**src/rtl/sdr_arb_pkg.sv**
```systemverilog
// -----------------------------------------------------------------------------
// sdr_arb_pkg
// Shared types and default widths for the SDRAM application-port arbiter.
// The width defaults mirror the controller's application interface
// (26-bit address, 9-bit burst length, 32-bit data, 4 byte enables).
// -----------------------------------------------------------------------------
package sdr_arb_pkg;

    localparam int NUM_REQ_DEF = 2;
    localparam int APP_AW_DEF  = 26;
    localparam int APP_RW_DEF  = 9;
    localparam int APP_DW_DEF  = 32;
    localparam int APP_BW_DEF  = APP_DW_DEF / 8;

    typedef enum logic [1:0] {
        IDLE  = 2'd0,
        REQ   = 2'd1,
        WDATA = 2'd2,
        RDATA = 2'd3
    } arb_state_e;

    // Successor of a requester index, wrapping n-1 -> 0.
    function automatic int next_idx(input int idx, input int n);
        return (idx >= n - 1) ? 0 : idx + 1;
    endfunction

endpackage

```
**src/rtl/sdr_rr_arb.sv**
```systemverilog
// -----------------------------------------------------------------------------
// sdr_rr_arb
// Purely combinational rotating-priority picker. Searches the request vector
// starting at ptr and moving upward, wrapping NUM_REQ-1 -> 0; the first set
// bit wins. Driving ptr with a constant 0 turns it into a fixed-priority
// (lowest index wins) picker.
//
// Ports:
//   req      in   NUM_REQ  request vector
//   ptr      in   IW       index with highest priority this cycle
//   gnt      out  NUM_REQ  one-hot grant (all zero when no request)
//   gnt_idx  out  IW       binary index of the granted requester
//   gnt_vld  out  1        at least one request present
// -----------------------------------------------------------------------------
module sdr_rr_arb
    import sdr_arb_pkg::*;
#(
    parameter  int NUM_REQ = NUM_REQ_DEF,
    localparam int IW      = (NUM_REQ > 1) ? $clog2(NUM_REQ) : 1
) (
    input  logic [NUM_REQ-1:0] req,
    input  logic [IW-1:0]      ptr,
    output logic [NUM_REQ-1:0] gnt,
    output logic [IW-1:0]      gnt_idx,
    output logic               gnt_vld
);

    int            idx;
    logic [IW-1:0] idx_b;

    // NOTE: every signal written in this block gets a default first, so no
    // path leaves it unassigned and no latch is inferred.
    always_comb begin
        gnt     = '0;
        gnt_idx = '0;
        gnt_vld = 1'b0;
        idx     = 0;
        idx_b   = '0;
        for (int i = 0; i < NUM_REQ; i++) begin
            idx = int'(ptr) + i;
            if (idx >= NUM_REQ) begin
                idx = idx - NUM_REQ;
            end
            idx_b = IW'(idx);
            if (!gnt_vld && req[idx_b]) begin
                gnt[idx_b] = 1'b1;
                gnt_idx    = idx_b;
                gnt_vld    = 1'b1;
            end
        end
    end

endmodule

```
**src/rtl/sdr_app_arb.sv**
```systemverilog
// -----------------------------------------------------------------------------
// sdr_app_arb
// Arbitrates NUM_REQ application masters onto the single app_req port of the
// SDRAM controller. One master owns the port from grant until the last data
// beat of its burst; write-data handshakes and read completions are steered
// back to that owner only.
//
// Configuration macro:
//   SDR_ARB_FIXED_PRIO_EN  defined   -> fixed priority, lowest index wins,
//                                       no rotating pointer register
//                          undefined -> round-robin (default)
//
// Ports:
//   sdram_clk, reset                  clock; synchronous active-high reset
//   m_req/_addr/_len/_wr_n/_wrap      per-master request, packed, master 0 LSBs
//   m_wr_data, m_wr_en_n              per-master write data / byte enables
//   m_req_ack, m_wr_next              handshakes back to the owner
//   m_rd_data                         read data broadcast to all masters
//   m_rd_valid, m_last_rd, m_last_wr  completions back to the owner
//   app_*  (out)                      request and write data to controller
//   app_*  (in)                       handshakes and read data from controller
//   busy                              a grant is held (state != IDLE)
// -----------------------------------------------------------------------------
module sdr_app_arb
    import sdr_arb_pkg::*;
#(
    parameter int NUM_REQ = NUM_REQ_DEF,
    parameter int APP_AW  = APP_AW_DEF,
    parameter int APP_RW  = APP_RW_DEF,
    parameter int APP_DW  = APP_DW_DEF,
    parameter int APP_BW  = APP_BW_DEF
) (
    input  logic                      sdram_clk,
    input  logic                      reset,
    // master side
    input  logic [NUM_REQ-1:0]        m_req,
    input  logic [NUM_REQ*APP_AW-1:0] m_req_addr,
    input  logic [NUM_REQ*APP_RW-1:0] m_req_len,
    input  logic [NUM_REQ-1:0]        m_req_wr_n,
    input  logic [NUM_REQ-1:0]        m_req_wrap,
    input  logic [NUM_REQ*APP_DW-1:0] m_wr_data,
    input  logic [NUM_REQ*APP_BW-1:0] m_wr_en_n,
    output logic [NUM_REQ-1:0]        m_req_ack,
    output logic [NUM_REQ-1:0]        m_wr_next,
    output logic [APP_DW-1:0]         m_rd_data,
    output logic [NUM_REQ-1:0]        m_rd_valid,
    output logic [NUM_REQ-1:0]        m_last_rd,
    output logic [NUM_REQ-1:0]        m_last_wr,
    // controller side
    output logic                      app_req,
    output logic [APP_AW-1:0]         app_req_addr,
    output logic [APP_RW-1:0]         app_req_len,
    output logic                      app_req_wr_n,
    output logic                      app_req_wrap,
    output logic [APP_DW-1:0]         app_wr_data,
    output logic [APP_BW-1:0]         app_wr_en_n,
    input  logic                      app_req_ack,
    input  logic                      app_wr_next_req,
    input  logic [APP_DW-1:0]         app_rd_data,
    input  logic                      app_rd_valid,
    input  logic                      app_last_rd,
    input  logic                      app_last_wr,
    output logic                      busy
);

    localparam int IW = (NUM_REQ > 1) ? $clog2(NUM_REQ) : 1;

    arb_state_e          state_q, state_d;
    logic [IW-1:0]       owner_q, owner_d;
    logic [APP_AW-1:0]   addr_q,  addr_d;
    logic [APP_RW-1:0]   len_q,   len_d;
    logic                wr_n_q,  wr_n_d;
    logic                wrap_q,  wrap_d;

    logic [IW-1:0]       arb_ptr;
    logic [NUM_REQ-1:0]  arb_gnt;
    logic [IW-1:0]       arb_idx;
    logic                arb_vld;
    logic                wr_phase;
    logic                rd_phase;

`ifdef SDR_ARB_FIXED_PRIO_EN
    assign arb_ptr = '0;
`else
    logic [IW-1:0]       ptr_q, ptr_d;
    assign arb_ptr = ptr_q;
`endif

    sdr_rr_arb #(
        .NUM_REQ (NUM_REQ)
    ) u_rr_arb (
        .req     (m_req),
        .ptr     (arb_ptr),
        .gnt     (arb_gnt),
        .gnt_idx (arb_idx),
        .gnt_vld (arb_vld)
    );

    // ---------------------------------------------------------------- state
    // NOTE: sequential state uses non-blocking assignments so every flop
    // samples the pre-edge value of every other flop.
    always_ff @(posedge sdram_clk) begin
        if (reset) begin
            state_q <= IDLE;
            owner_q <= '0;
            addr_q  <= '0;
            len_q   <= '0;
            wr_n_q  <= 1'b1;
            wrap_q  <= 1'b0;
`ifndef SDR_ARB_FIXED_PRIO_EN
            ptr_q   <= '0;
`endif
        end else begin
            state_q <= state_d;
            owner_q <= owner_d;
            addr_q  <= addr_d;
            len_q   <= len_d;
            wr_n_q  <= wr_n_d;
            wrap_q  <= wrap_d;
`ifndef SDR_ARB_FIXED_PRIO_EN
            ptr_q   <= ptr_d;
`endif
        end
    end

    // ----------------------------------------------------------- next state
    always_comb begin
        state_d = state_q;
        owner_d = owner_q;
        addr_d  = addr_q;
        len_d   = len_q;
        wr_n_d  = wr_n_q;
        wrap_d  = wrap_q;
`ifndef SDR_ARB_FIXED_PRIO_EN
        ptr_d   = ptr_q;
`endif
        case (state_q)
            IDLE: begin
                // Request fields are captured at grant time so app_req_* stay
                // stable for the whole REQ phase.
                if (arb_vld) begin
                    state_d = REQ;
                    owner_d = arb_idx;
                    addr_d  = m_req_addr[arb_idx*APP_AW +: APP_AW];
                    len_d   = m_req_len[arb_idx*APP_RW +: APP_RW];
                    wr_n_d  = m_req_wr_n[arb_idx];
                    wrap_d  = m_req_wrap[arb_idx];
`ifndef SDR_ARB_FIXED_PRIO_EN
                    ptr_d   = IW'(next_idx(int'(arb_idx), NUM_REQ));
`endif
                end
            end
            REQ: begin
                // A one-beat burst may finish in the ack cycle itself.
                if (app_req_ack) begin
                    if (!wr_n_q) begin
                        state_d = app_last_wr ? IDLE : WDATA;
                    end else begin
                        state_d = app_last_rd ? IDLE : RDATA;
                    end
                end
            end
            WDATA: begin
                if (app_last_wr) begin
                    state_d = IDLE;
                end
            end
            RDATA: begin
                if (app_last_rd) begin
                    state_d = IDLE;
                end
            end
            default: state_d = IDLE;
        endcase
    end

    // -------------------------------------------------------------- outputs
    // Data-phase steering is also open during REQ for the matching direction,
    // so a beat the controller reports alongside app_req_ack still reaches
    // the owner.
    always_comb begin
        wr_phase    = (state_q == WDATA) || ((state_q == REQ) && !wr_n_q);
        rd_phase    = (state_q == RDATA) || ((state_q == REQ) &&  wr_n_q);

        app_req     = (state_q == REQ);
        busy        = (state_q != IDLE);

        m_req_ack   = '0;
        m_wr_next   = '0;
        m_last_wr   = '0;
        m_rd_valid  = '0;
        m_last_rd   = '0;
        app_wr_data = '0;
        app_wr_en_n = '1;

        if (state_q == REQ) begin
            m_req_ack[owner_q] = app_req_ack;
        end
        if (wr_phase) begin
            app_wr_data        = m_wr_data[owner_q*APP_DW +: APP_DW];
            app_wr_en_n        = m_wr_en_n[owner_q*APP_BW +: APP_BW];
            m_wr_next[owner_q] = app_wr_next_req;
            m_last_wr[owner_q] = app_last_wr;
        end
        if (rd_phase) begin
            m_rd_valid[owner_q] = app_rd_valid;
            m_last_rd[owner_q]  = app_last_rd;
        end
    end

    assign app_req_addr = addr_q;
    assign app_req_len  = len_q;
    assign app_req_wr_n = wr_n_q;
    assign app_req_wrap = wrap_q;
    assign m_rd_data    = app_rd_data;

    // The owner must keep m_req high until it sees its acknowledge.
    a_req_held : assert property (
        @(posedge sdram_clk) disable iff (reset)
        (state_q == REQ) |-> m_req[owner_q]
    );

endmodule

```
**config.mk**
```make
export PLATFORM = ihp-sg13g2
export DESIGN_NAME = sdr_app_arb
export DESIGN_NICKNAME = d
export VERILOG_FILES = /design/src/rtl/sdr_arb_pkg.sv /design/src/rtl/sdr_rr_arb.sv /design/src/rtl/sdr_app_arb.sv
export SDC_FILE = /design/constraint.sdc
export NUM_CORES = 1
export LEC_CHECK = 0
export ABC_AREA = 1
export BUFFER_PORTS_ARGS = -buffer_cell sg13g2_buf_2
export CORE_MARGIN = 20
export CORE_UTILIZATION = 38
export DETAILED_ROUTE_END_ITERATION = 8
export PLACE_DENSITY_LB_ADDON = 0.05
export SLEW_MARGIN = 20
export SYNTH_ARGS = -nofsm -noshare
export SYNTH_HDL_FRONTEND = slang
export SYNTH_HIERARCHICAL = 1
export SYNTH_SLANG_ARGS = --single-unit
```
**constraint.sdc**
```tcl
create_clock -name sdram_clk -period 0.88 [get_ports sdram_clk]
set_input_delay 0.088 -clock sdram_clk [delete_from_list [all_inputs] [get_ports sdram_clk]]
set_output_delay 0.088 -clock sdram_clk [all_outputs]
set_load 0.03 [all_outputs]
```
**ihp-sg13g2_excerpts/config.mk**
```make
# Some lines of ihp-sg13g2/config.mk
# A value set with ?= is a default, which the design's own settings replace.
export DONT_USE_CELLS += \
sg13g2_lgcp_1 \
sg13g2_sighold \
sg13g2_slgcp_1 \
sg13g2_dfrbp_2
export CORE_MARGIN ?= 17.5
export PLACE_DENSITY ?= 0.65
export MIN_ROUTING_LAYER    ?= Metal2
export MAX_ROUTING_LAYER    ?= Metal5
```
**ihp-sg13g2_excerpts/tech.lef**
```lef
# Some lines of ihp-sg13g2/lef/sg13g2_tech.lef
LAYER Metal1
  TYPE ROUTING ;
  DIRECTION HORIZONTAL ;
  PITCH 0.42 ;
  WIDTH 0.16 ;
END Metal1
LAYER Metal2
  TYPE ROUTING ;
  DIRECTION VERTICAL ;
  PITCH 0.48 ;
  WIDTH 0.20 ;
END Metal2
LAYER Metal3
  TYPE ROUTING ;
  DIRECTION HORIZONTAL ;
  PITCH 0.42 ;
  WIDTH 0.20 ;
END Metal3
LAYER Metal4
  TYPE ROUTING ;
  DIRECTION VERTICAL ;
  PITCH 0.48 ;
  WIDTH 0.20 ;
END Metal4
LAYER Metal5
  TYPE ROUTING ;
  DIRECTION HORIZONTAL ;
  PITCH 0.42 ;
  WIDTH 0.20 ;
END Metal5
# Some lines of ihp-sg13g2/lef/sg13g2_stdcell.lef
SITE CoreSite
  CLASS CORE ;
  SIZE 0.48 BY 3.78 ;
END CoreSite
```
**ihp-sg13g2_excerpts/setRC.tcl**
```tcl
# Some lines of ihp-sg13g2/setRC.tcl
# kohm/um and pF/um, for estimates until the routed wires are extracted.
set_layer_rc -layer Metal2 -resistance 2.53519E-03 -capacitance 1.69121E-04
set_layer_rc -layer Metal3 -resistance 1.54329E-03 -capacitance 1.82832E-04
set_layer_rc -layer Metal4 -resistance 6.31424E-04 -capacitance 1.66454E-04
set_layer_rc -layer Metal5 -resistance 6.84051E-04 -capacitance 8.57431E-05
set_wire_rc -signal -resistance 2.07259E-03 -capacitance 1.73072E-04
set_wire_rc -clock -resistance 2.48603E-03 -capacitance 1.44812E-04
```
**ihp-sg13g2_excerpts/cells.lib**
```liberty
/* Parts of the Liberty data used for synthesis and timing (excerpt, values as in the source).
   Cells: for some kinds of gate, the type with the most total area after synthesis. Some cells of
   the worst setup path after synthesis are included. Delay tables are given for some arcs of that
   path. Everything else is left out. */
/* ihp-sg13g2/lib/sg13g2_stdcell_typ_1p20V_25C.lib */
library (sg13g2_stdcell_typ_1p20V_25C) {
  delay_model : table_lookup;
  capacitive_load_unit (1,pf);
  leakage_power_unit : "1pW";
  time_unit : "1ns";
  voltage_unit : "1V";
  nom_temperature : 25;
  nom_voltage : 1.2;
  operating_conditions (sg13g2_stdcell_typ_1p20V_25C) {
    process : 1;
    temperature : 25;
    voltage : 1.2;
  }
  lu_table_template (TIMING_DELAY_7x7ds1) {
    variable_1 : input_net_transition;
    variable_2 : total_output_net_capacitance;
  }
  cell (sg13g2_a21oi_1) {
    area : 9.072;
    cell_leakage_power : 114.477;
    pin (Y) {
      direction : "output";
      function : "!((A1*A2)+B1)";
      max_capacitance : 0.3;
    }
    pin (A1) {
      direction : "input";
      capacitance : 0.00301392;
    }
    pin (A2) {
      direction : "input";
      capacitance : 0.00304949;
    }
    pin (B1) {
      direction : "input";
      capacitance : 0.00287829;
    }
  }
  cell (sg13g2_buf_1) {
    area : 7.2576;
    cell_leakage_power : 110.317;
    pin (X) {
      direction : "output";
      function : "A";
      max_capacitance : 0.3;
    }
    pin (A) {
      direction : "input";
      capacitance : 0.00226339;
    }
  }
  cell (sg13g2_dfrbpq_1) {
    area : 48.9888;
    cell_leakage_power : 510.516;
    pin (Q) {
      direction : "output";
      function : "IQ";
      max_capacitance : 0.3;
      timing () {
        related_pin : "CLK";
        timing_sense : non_unate;
        timing_type : rising_edge;
        cell_rise (TIMING_DELAY_7x7ds1) {
          index_1 ("0.0186, 0.0966, 0.174, 0.3294, 0.6408, 1.263, 2.5074");
          index_2 ("0.001, 0.0234, 0.039, 0.0648, 0.108, 0.18, 0.3");
          values ( \
            "0.156312, 0.221556, 0.264872, 0.336742, 0.456284, 0.655461, 0.98727", \
            "0.193883, 0.259702, 0.303134, 0.374646, 0.494267, 0.693571, 1.02603", \
            "0.219552, 0.28525, 0.328671, 0.400172, 0.519756, 0.718981, 1.05283", \
            "0.258003, 0.323679, 0.367198, 0.438686, 0.558207, 0.75734, 1.0894", \
            "0.313349, 0.378983, 0.422406, 0.494019, 0.613563, 0.812697, 1.14462", \
            "0.389671, 0.455303, 0.498808, 0.570266, 0.689911, 0.889149, 1.22102", \
            "0.492522, 0.55849, 0.601935, 0.673454, 0.793027, 0.992345, 1.32417" \
          );
        }
      }
    }
    pin (CLK) {
      direction : "input";
      capacitance : 0.00276968;
    }
    pin (D) {
      direction : "input";
      capacitance : 0.00141962;
    }
    pin (RESET_B) {
      direction : "input";
      capacitance : 0.00508666;
    }
    ff (IQ,IQN) {
      clear : "RESET_B'";
      clocked_on : "CLK";
      next_state : "D";
    }
  }
  cell (sg13g2_nand2_1) {
    area : 7.2576;
    cell_leakage_power : 81.2456;
    pin (Y) {
      direction : "output";
      function : "!(A*B)";
      max_capacitance : 0.3;
    }
    pin (A) {
      direction : "input";
      capacitance : 0.00288593;
    }
    pin (B) {
      direction : "input";
      capacitance : 0.00297812;
    }
  }
  cell (sg13g2_nand2_2) {
    area : 10.8864;
    pin (Y) {
      direction : "output";
      function : "!(A*B)";
      max_capacitance : 0.6;
      timing () {
        related_pin : "A";
        timing_sense : negative_unate;
        timing_type : combinational;
        cell_fall (TIMING_DELAY_7x7ds1) {
          index_1 ("0.0186, 0.0966, 0.174, 0.3294, 0.6408, 1.263, 2.5074");
          index_2 ("0.001, 0.0468, 0.078, 0.1296, 0.216, 0.36, 0.6");
          values ( \
            "0.027759, 0.128487, 0.194985, 0.3049, 0.488909, 0.795165, 1.30555", \
            "0.0486642, 0.169885, 0.237191, 0.347275, 0.531201, 0.837848, 1.34838", \
            "0.0604594, 0.205843, 0.277278, 0.388975, 0.572965, 0.879277, 1.39052", \
            "0.0763355, 0.262417, 0.345925, 0.467489, 0.655471, 0.962134, 1.4726", \
            "0.099341, 0.346731, 0.452737, 0.598365, 0.809961, 1.12933, 1.64114", \
            "0.131764, 0.467953, 0.607116, 0.796369, 1.05556, 1.42464, 1.97195", \
            "0.178595, 0.631576, 0.82412, 1.07624, 1.41814, 1.88283, 2.53313" \
          );
        }
      }
    }
    pin (A) {
      direction : "input";
      capacitance : 0.00559162;
    }
    pin (B) {
      direction : "input";
      capacitance : 0.00571313;
    }
  }
  cell (sg13g2_nor2b_1) {
    area : 9.072;
    cell_leakage_power : 130.258;
    pin (Y) {
      direction : "output";
      function : "!(A+!B_N)";
      max_capacitance : 0.3;
    }
    pin (A) {
      direction : "input";
      capacitance : 0.00292348;
    }
    pin (B_N) {
      direction : "input";
      capacitance : 0.00226593;
    }
  }
}
```
Yosys cells after proc, flatten, opt, wreduce, memory -nomap -nowiden
Cells that the tools add are included.
{ "word_totals": {"ff_bits": 41, "input_bits": 187, "out_inout_bits": 117, "wordCells": 81} }
{ "classes": {"n_addsub": 4, "mul": 2, "magnitude_cmp": 8, "n_eq_ne": 7, "n_shift": 4, "n_mux": 32, "bitwise_logic": 5, "reduce_logical": 12} }
{ "ops": {"columns": ["cell", "n"], "rows": [
  ["64-bit by 7-bit indexed part select with 32-bit output", 1],
  ["52-bit by 7-bit indexed part select with 26-bit output", 1],
  ["32-bit 2-to-1 mux", 1],
  ["2-bit 2-to-1 mux", 12],
  ["18-bit by 6-bit indexed part select with 9-bit output", 1],
  ["1-bit 2-to-1 mux", 16],
  ["2-bit AND", 5],
  ["1-bit by 4-bit multiplier with 5-bit output, second input constant", 2],
  ["1-bit by 2-bit < comparator with 1-bit output, second input constant", 4],
  ["2-bit case mux with 4 select lines", 1],
  ["8-bit by 4-bit indexed part select with 4-bit output", 1],
  ["2-bit != test, second input constant", 3],
  ["2-bit == test, second input constant", 2],
  ["1-bit logical AND", 4],
  ["4-bit 2-to-1 mux", 1],
  ["4-bit AND reduction", 1],
  ["1-bit by 1-bit adder with 2-bit output, second input constant", 1],
  ["2-bit by 1-bit == test with 1-bit output, second input constant", 1],
  ["1-bit greater-or-equal comparator, second input constant", 2],
  ["1-bit by 2-bit greater-or-equal comparator with 1-bit output, second input constant", 1],
  ["2-bit greater-or-equal comparator, second input constant", 1],
  ["1-bit zero test", 2],
  ["2-bit zero test", 1],
  ["1-bit logical OR", 2],
  ["other kinds (6)", 7]
]} }

Logic depth before layout (Yosys ltp)
{ "logic_depth": {"depth_word": 10, "depth_mapped": 9, "mapped_depth_nobuf": 8} }

Modules after synthesis
The synthesis kept the hierarchy.
{ "by_module_without_submodules": {"columns": ["mod", "instances", "cells_each", "area_each_um2", "seq_area_each_um2"], "rows": [
  ["sdr_app_arb", 1, 460, 5735.3, 2008.5],
  ["sdr_rr_arb", 1, 7, 74.4, 0.0]
]} }

Worst setup path before layout
Ideal clock, no wire load.
{ "synth_timing": {"path_kind": "register to output", "from": "register state_q[0]", "to": "output m_last_wr[0]", "t_arrival_ns": 1.094, "required_time_ns": 0.792, "path_slack_ns": -0.302, "stages_incl_launch_ff": 8, "path_buffers": 1, "cell_sequence": "dfrbpq_1 > buf_16 > inv_8 > nor2_2 > nand2_2 > o21ai_1 > inv_4 > nor3_1"} }
{ "synth_between": {"elab_chain_len": 4, "word_cells_on_any_way": 5, "classes_between": "eq/ne (2); mux (1); reduce/logical (2)"} }
{ "synth_rtl": {"columns": ["item", "line_no", "rtl"], "rows": [
  ["from (decl)", "sdr_app_arb.sv:68", "arb_state_e state_q, state_d;"],
  ["from (signal assigned)", "sdr_app_arb.sv:114", "state_q <= state_d;"],
  ["2-bit by 1-bit == test with 1-bit output", null, null],
  ["via app_req", "sdr_app_arb.sv:50", "output logic app_req,"],
  ["1-bit logical AND", "sdr_app_arb.sv:182", "wr_phase = (state_q == WDATA) || ((state_q == REQ) && !wr_n_q);"],
  ["1-bit logical OR", "sdr_app_arb.sv:182", null],
  ["2-bit 2-to-1 mux", "sdr_app_arb.sv:199", "if (wr_phase) begin"],
  ["to (decl)", "sdr_app_arb.sv:48", "output logic [NUM_REQ-1:0] m_last_wr,"]
]} }
The timed path passes the listed nets, and every way through them passes these cells.

Final worst setup path
{ "layout_timing": {"from": "register state_q[0]", "to": "output app_wr_data[2]"} }
{ "layout_between": {"elab_chain_len": 4, "word_cells_on_any_way": 5, "classes_between": "eq/ne (2); mux (1); reduce/logical (2)"} }
{ "layout_rtl": {"columns": ["item", "line_no", "rtl"], "rows": [
  ["2-bit by 1-bit == test with 1-bit output", "sdr_app_arb.sv:182", null],
  ["1-bit logical AND", "sdr_app_arb.sv:182", null],
  ["1-bit logical OR (*)", "sdr_app_arb.sv:182", null],
  ["32-bit 2-to-1 mux (*)", "sdr_app_arb.sv:199", null],
  ["to (decl)", "sdr_app_arb.sv:55", "output logic [APP_DW-1:0] app_wr_data,"]
]} }
Every way passes the cells marked *; elsewhere a longest branch is shown, timed or not.

Use of the excerpt's cells after synthesis
{ "synth_cells_by_type": {"columns": ["cell", "n", "total_area_um2"], "rows": [
  ["dfrbpq_1", 41, 2008.5],
  ["nand2_1", 120, 870.9],
  ["a21oi_1", 76, 689.5],
  ["buf_1", 56, 406.4],
  ["nor2b_1", 38, 344.7],
  ["nand2_2", 5, 54.4],
  ["types not in the excerpt (14)", 131, 1435.2],
  ["total", 467, 5809.7]
]} }

Worst setup path after synthesis, arc by arc
Ideal clock, no wire load.
{ "synth_path_start": {"path_kind": "register to output", "launch_clock_arrival_ns": 0.0000} }
{ "synth_arcs": {"columns": ["cell", "arc", "edge_in_out", "input_transition_ns", "load_cap_pF", "cell_delay_ns", "t_out_ns"], "rows": [
  ["dfrbpq_1", "CLK -> Q", "rise -> rise", 0.0000, 0.0173, 0.1948, 0.1948],
  ["buf_16", "A -> X", "rise -> rise", 0.0798, 0.0504, 0.0954, 0.2903],
  ["inv_8", "A -> Y", "rise -> fall", 0.0291, 0.0112, 0.0213, 0.3116],
  ["nor2_2", "B -> Y", "fall -> rise", 0.0126, 0.0386, 0.1412, 0.4527],
  ["nand2_2", "A -> Y", "rise -> fall", 0.1760, 0.0060, 0.0765, 0.5292],
  ["o21ai_1", "B1 -> Y", "fall -> rise", 0.0563, 0.0231, 0.1236, 0.6528],
  ["inv_4", "A -> Y", "rise -> fall", 0.2590, 0.0422, 0.1050, 0.7578],
  ["nor3_1", "C -> Y", "fall -> rise", 0.0778, 0.0300, 0.3362, 1.0940]
]} }
{ "synth_path_end": {"t_arrival_ns": 1.0940, "required_time_ns": 0.7920, "path_slack_ns": -0.3020} }

==> out/summary.log <==
qor: pwr.powerDensity 1130 nW/µm²
qor: critical_path.critical_path.slowest_cell sg13g2_dfrbpq_2
qor: placed_design.numPlacedInstances 765
qor: route.firstDrtPassIters 4
qor: critical_path.critPathMaxFanout 8
qor: cells_and_area.multiInputGateArea 3210 µm²
qor: die.die_w 163 µm
qor: route.drtAntennaViolNets 0
qor: timing.final-setup-viol-count 87
qor: cells_and_area.final-seq-area 2010 µm²
qor: global_routing.grt_use_total 9.40%
qor: run_status.violations setup timing
qor: critical_path.timing.critical_path.mode_cell sg13g2_buf_8
qor: critical_path.crit_path_start_kind register
qor: timing.finalClockSkew 6.45 ps
qor: timing.max_fanout_violation_count 0
qor: timing.timing.fmax 0.839 GHz
qor: route.metal3_wirelength 8.91 mm
qor: global_routing.globalRouteOverflowTotal 0
qor: critical_path.cp_cell_sequence inv_8 > nor2_2 > nand2_2 > o21ai_1 > inv_4 > buf_8 > buf_4 > a21oi_2 > buf_8
qor: placed_design.gp_congestion 0.576
qor: cells_and_area.drive_above_1_share 47.2%
qor: placed_design.place.detailed.hpwl 16.1 mm
qor: cells_and_area.n_fill_cell 778
qor: critical_path.required 790 ps
qor: timing.timing.final.max_slew_violations 0
qor: cells_and_area.final_design_area_no_fill 9710 µm²
qor: timing.timing.final.ws_setup -312 ps
qor: route.via_count 3774
qor: die.floorplan.io_pins 304
qor: critical_path.cpPeakStageDelay 230 ps
qor: die.initial_utilization 40.2%
qor: run.timing.max_cap.violations 0
qor: route.drcViolationCount 0
qor: route.drt_iter0_drcs 163
qor: clock_network.clockRootBuffer sg13g2_buf_4
qor: placed_design.port_buffers 239
qor: timing.fin_hold_ws 22.4 ps
qor: route.viasPerCell 4.79
qor: global_routing.antenna_found_initial 0
qor: run_status.outcome finished, violations left
qor: clock_network.worst_skew_pair.late_latency 230 ps
qor: logic_synthesis.syn-instance-count 465
qor: critical_path.cp-end-kind primary output
qor: cells_and_area.fin_util 67.4%
qor: route.wirelength_metal2 9.80 mm
qor: timing.rsz_0062_raised_after_global_routing yes
qor: die.design.die.area 26700 µm²
qor: critical_path.crit_type register to primary output
qor: placed_design.dpl-instance-area 8600 µm²
qor: pwr.power_leakage 375 nW
qor: clock_network.cts.htree.levels 3
qor: die.floorplan.tapcells 0
qor: clock_network.numClockSinks 41
qor: timing.finalCriticalPeriod 1190 ps
qor: logic_synthesis.syn_avg_cell_area 12.4 µm²
qor: timing.tightest_slew 261 ps
qor: die.die_height 163 µm
qor: route.wl_per_cell 24.1 µm
qor: die.core 14400 µm²
qor: route.detailed_route_wire_length 19.0 mm
qor: clock_network.clk_path_buf_depth 2
qor: clock_network.clkTransAtPathRegs 40 ps
qor: global_routing.grt_start_max_net_pins 9
qor: route.metal4WireLength 301 µm
qor: logic_synthesis.yosys_warnings 4
qor: cells_and_area.final_cell_count_no_fill 788
qor: timing.hold_violations 0
qor: die.row_count 31
qor: global_routing.vias_in_the_first_global_route 4081
qor: clock_network.number_of_buffers_created_by_cts 9
qor: global_routing.grt_pass1_wl 28.2 mm
qor: cells_and_area.area_delta_synth_final 67.7%
qor: logic_synthesis.netlist_area 5790 µm²
qor: min_path.timing.hold.worst.class input pin to register
qor: cells_and_area.final_net_count 970
qor: clock_network.tritoncts_clock_tree done
qor: cells_and_area.antenna_cells 0
qor: pwr.ir_drop 15.5 mV
qor: timing.max_slew_margin 89.6%
qor: timing.layout_worst_path_cycle_share 135%
qor: critical_path.critPathArrivalTime 1100 ps
==> per-layer routing <==
layer	vias to the layer above	share of wire, %	track usage, %
Metal1	2098	-	-
Metal2	1616	52	22.5
Metal3	60	47	15.6
Metal4	0	1.6	0.240
Metal5	-	0	0
==> layout make-up <==
cell class	count	area share, %
tie	41	3.07
multi-input combinational	344	33.0
clock inverter	7	0.393
clock buffer	9	1.35
inverter	14	1.10
timing repair buffer	332	40.3
sequential	41	20.7
==> worst max-delay path, delay by kind of cell, from the launching register on <==
| family | cells | cell delay [ps] |
|---|---|---|
| buffers and inverters | 5 | 370 |
| flip-flops | 1 | 230 |
| AO/OA/AOI/OAI | 2 | 170 |
| AND/OR/NAND/NOR | 2 | 110 |
==> report_power, final <==
group | internal (mW) | switching [mW] | total [mW]
combinational | 3.35 | 3.40 | 6.75
clock | 0.400 | 0.469 | 0.870
sequential | 3.18 | 0.185 | 3.37
==> what timing repair did <==
| item | CTS | global route |
|---|---|---|
| setup buffers | 9 | 1 |
| pin swaps | 13 | 1 |
| resized for setup | 118 | 9 |
| endpoints found under the setup margin | 87 | 89 |
| hold buffers | 0 | 0 |
| gates cloned | 0 | 0 |
==> worst paths after layout <==
check,end,slack (ps),depth (start not counted),start
worst max-delay path,app_wr_data[2],-310,9,state_q[0]
worst min-delay path,app_req_addr[3],20,2,reset
worst max register to register,app_req_len[5],-80,8,state_q[0]
worst min register to register,app_req_len[2],300,2,app_req_len[2]
==> flip-flops by register name, summed over array words and instances (netlist names) <==
register      flops
state_q           2
arb_ptr           1
app_req_wrap      1
app_req_wr_n      1
owner_q           1
app_req_addr     26
app_req_len       9
==> cell usage in the layout, fill, tap and decap left out <==
cell,n
sg13g2_buf_2,223
sg13g2_nand2_1,116
sg13g2_a21oi_1,73
sg13g2_buf_8,55
sg13g2_tiehi,41
sg13g2_dfrbpq_1,39
sg13g2_buf_1,39
sg13g2_nand2b_1,38
sg13g2_nor2b_1,37
sg13g2_a21oi_2,33
sg13g2_buf_4,21
sg13g2_inv_1,16
sg13g2_nor3_2,13
sg13g2_nand2_2,9
sg13g2_nor2_2,7
sg13g2_nand3_1,7
sg13g2_nor2_1,6
sg13g2_inv_4,3
sg13g2_buf_16,3
sg13g2_o21ai_1,2
sg13g2_nor3_1,2
sg13g2_dfrbpq_2,2
sg13g2_inv_8,1
sg13g2_inv_2,1
sg13g2_nor2b_2,1
==> through the flow <==
stage / total power [mW] / TNS [ps] / worst slack, ps
after detailed placement: 8.68 / -6300 / -120
after CTS: 11.0 / -15520 / -333
after global routing: 11.6 / -21930 / -401
final: 11.0 / -14700 / -312
after floorplan: 6.70 / -7880 / -206
after global placement: 8.60 / -3970 / -69.8
Note: power is estimated with default switching activity, not from simulation.
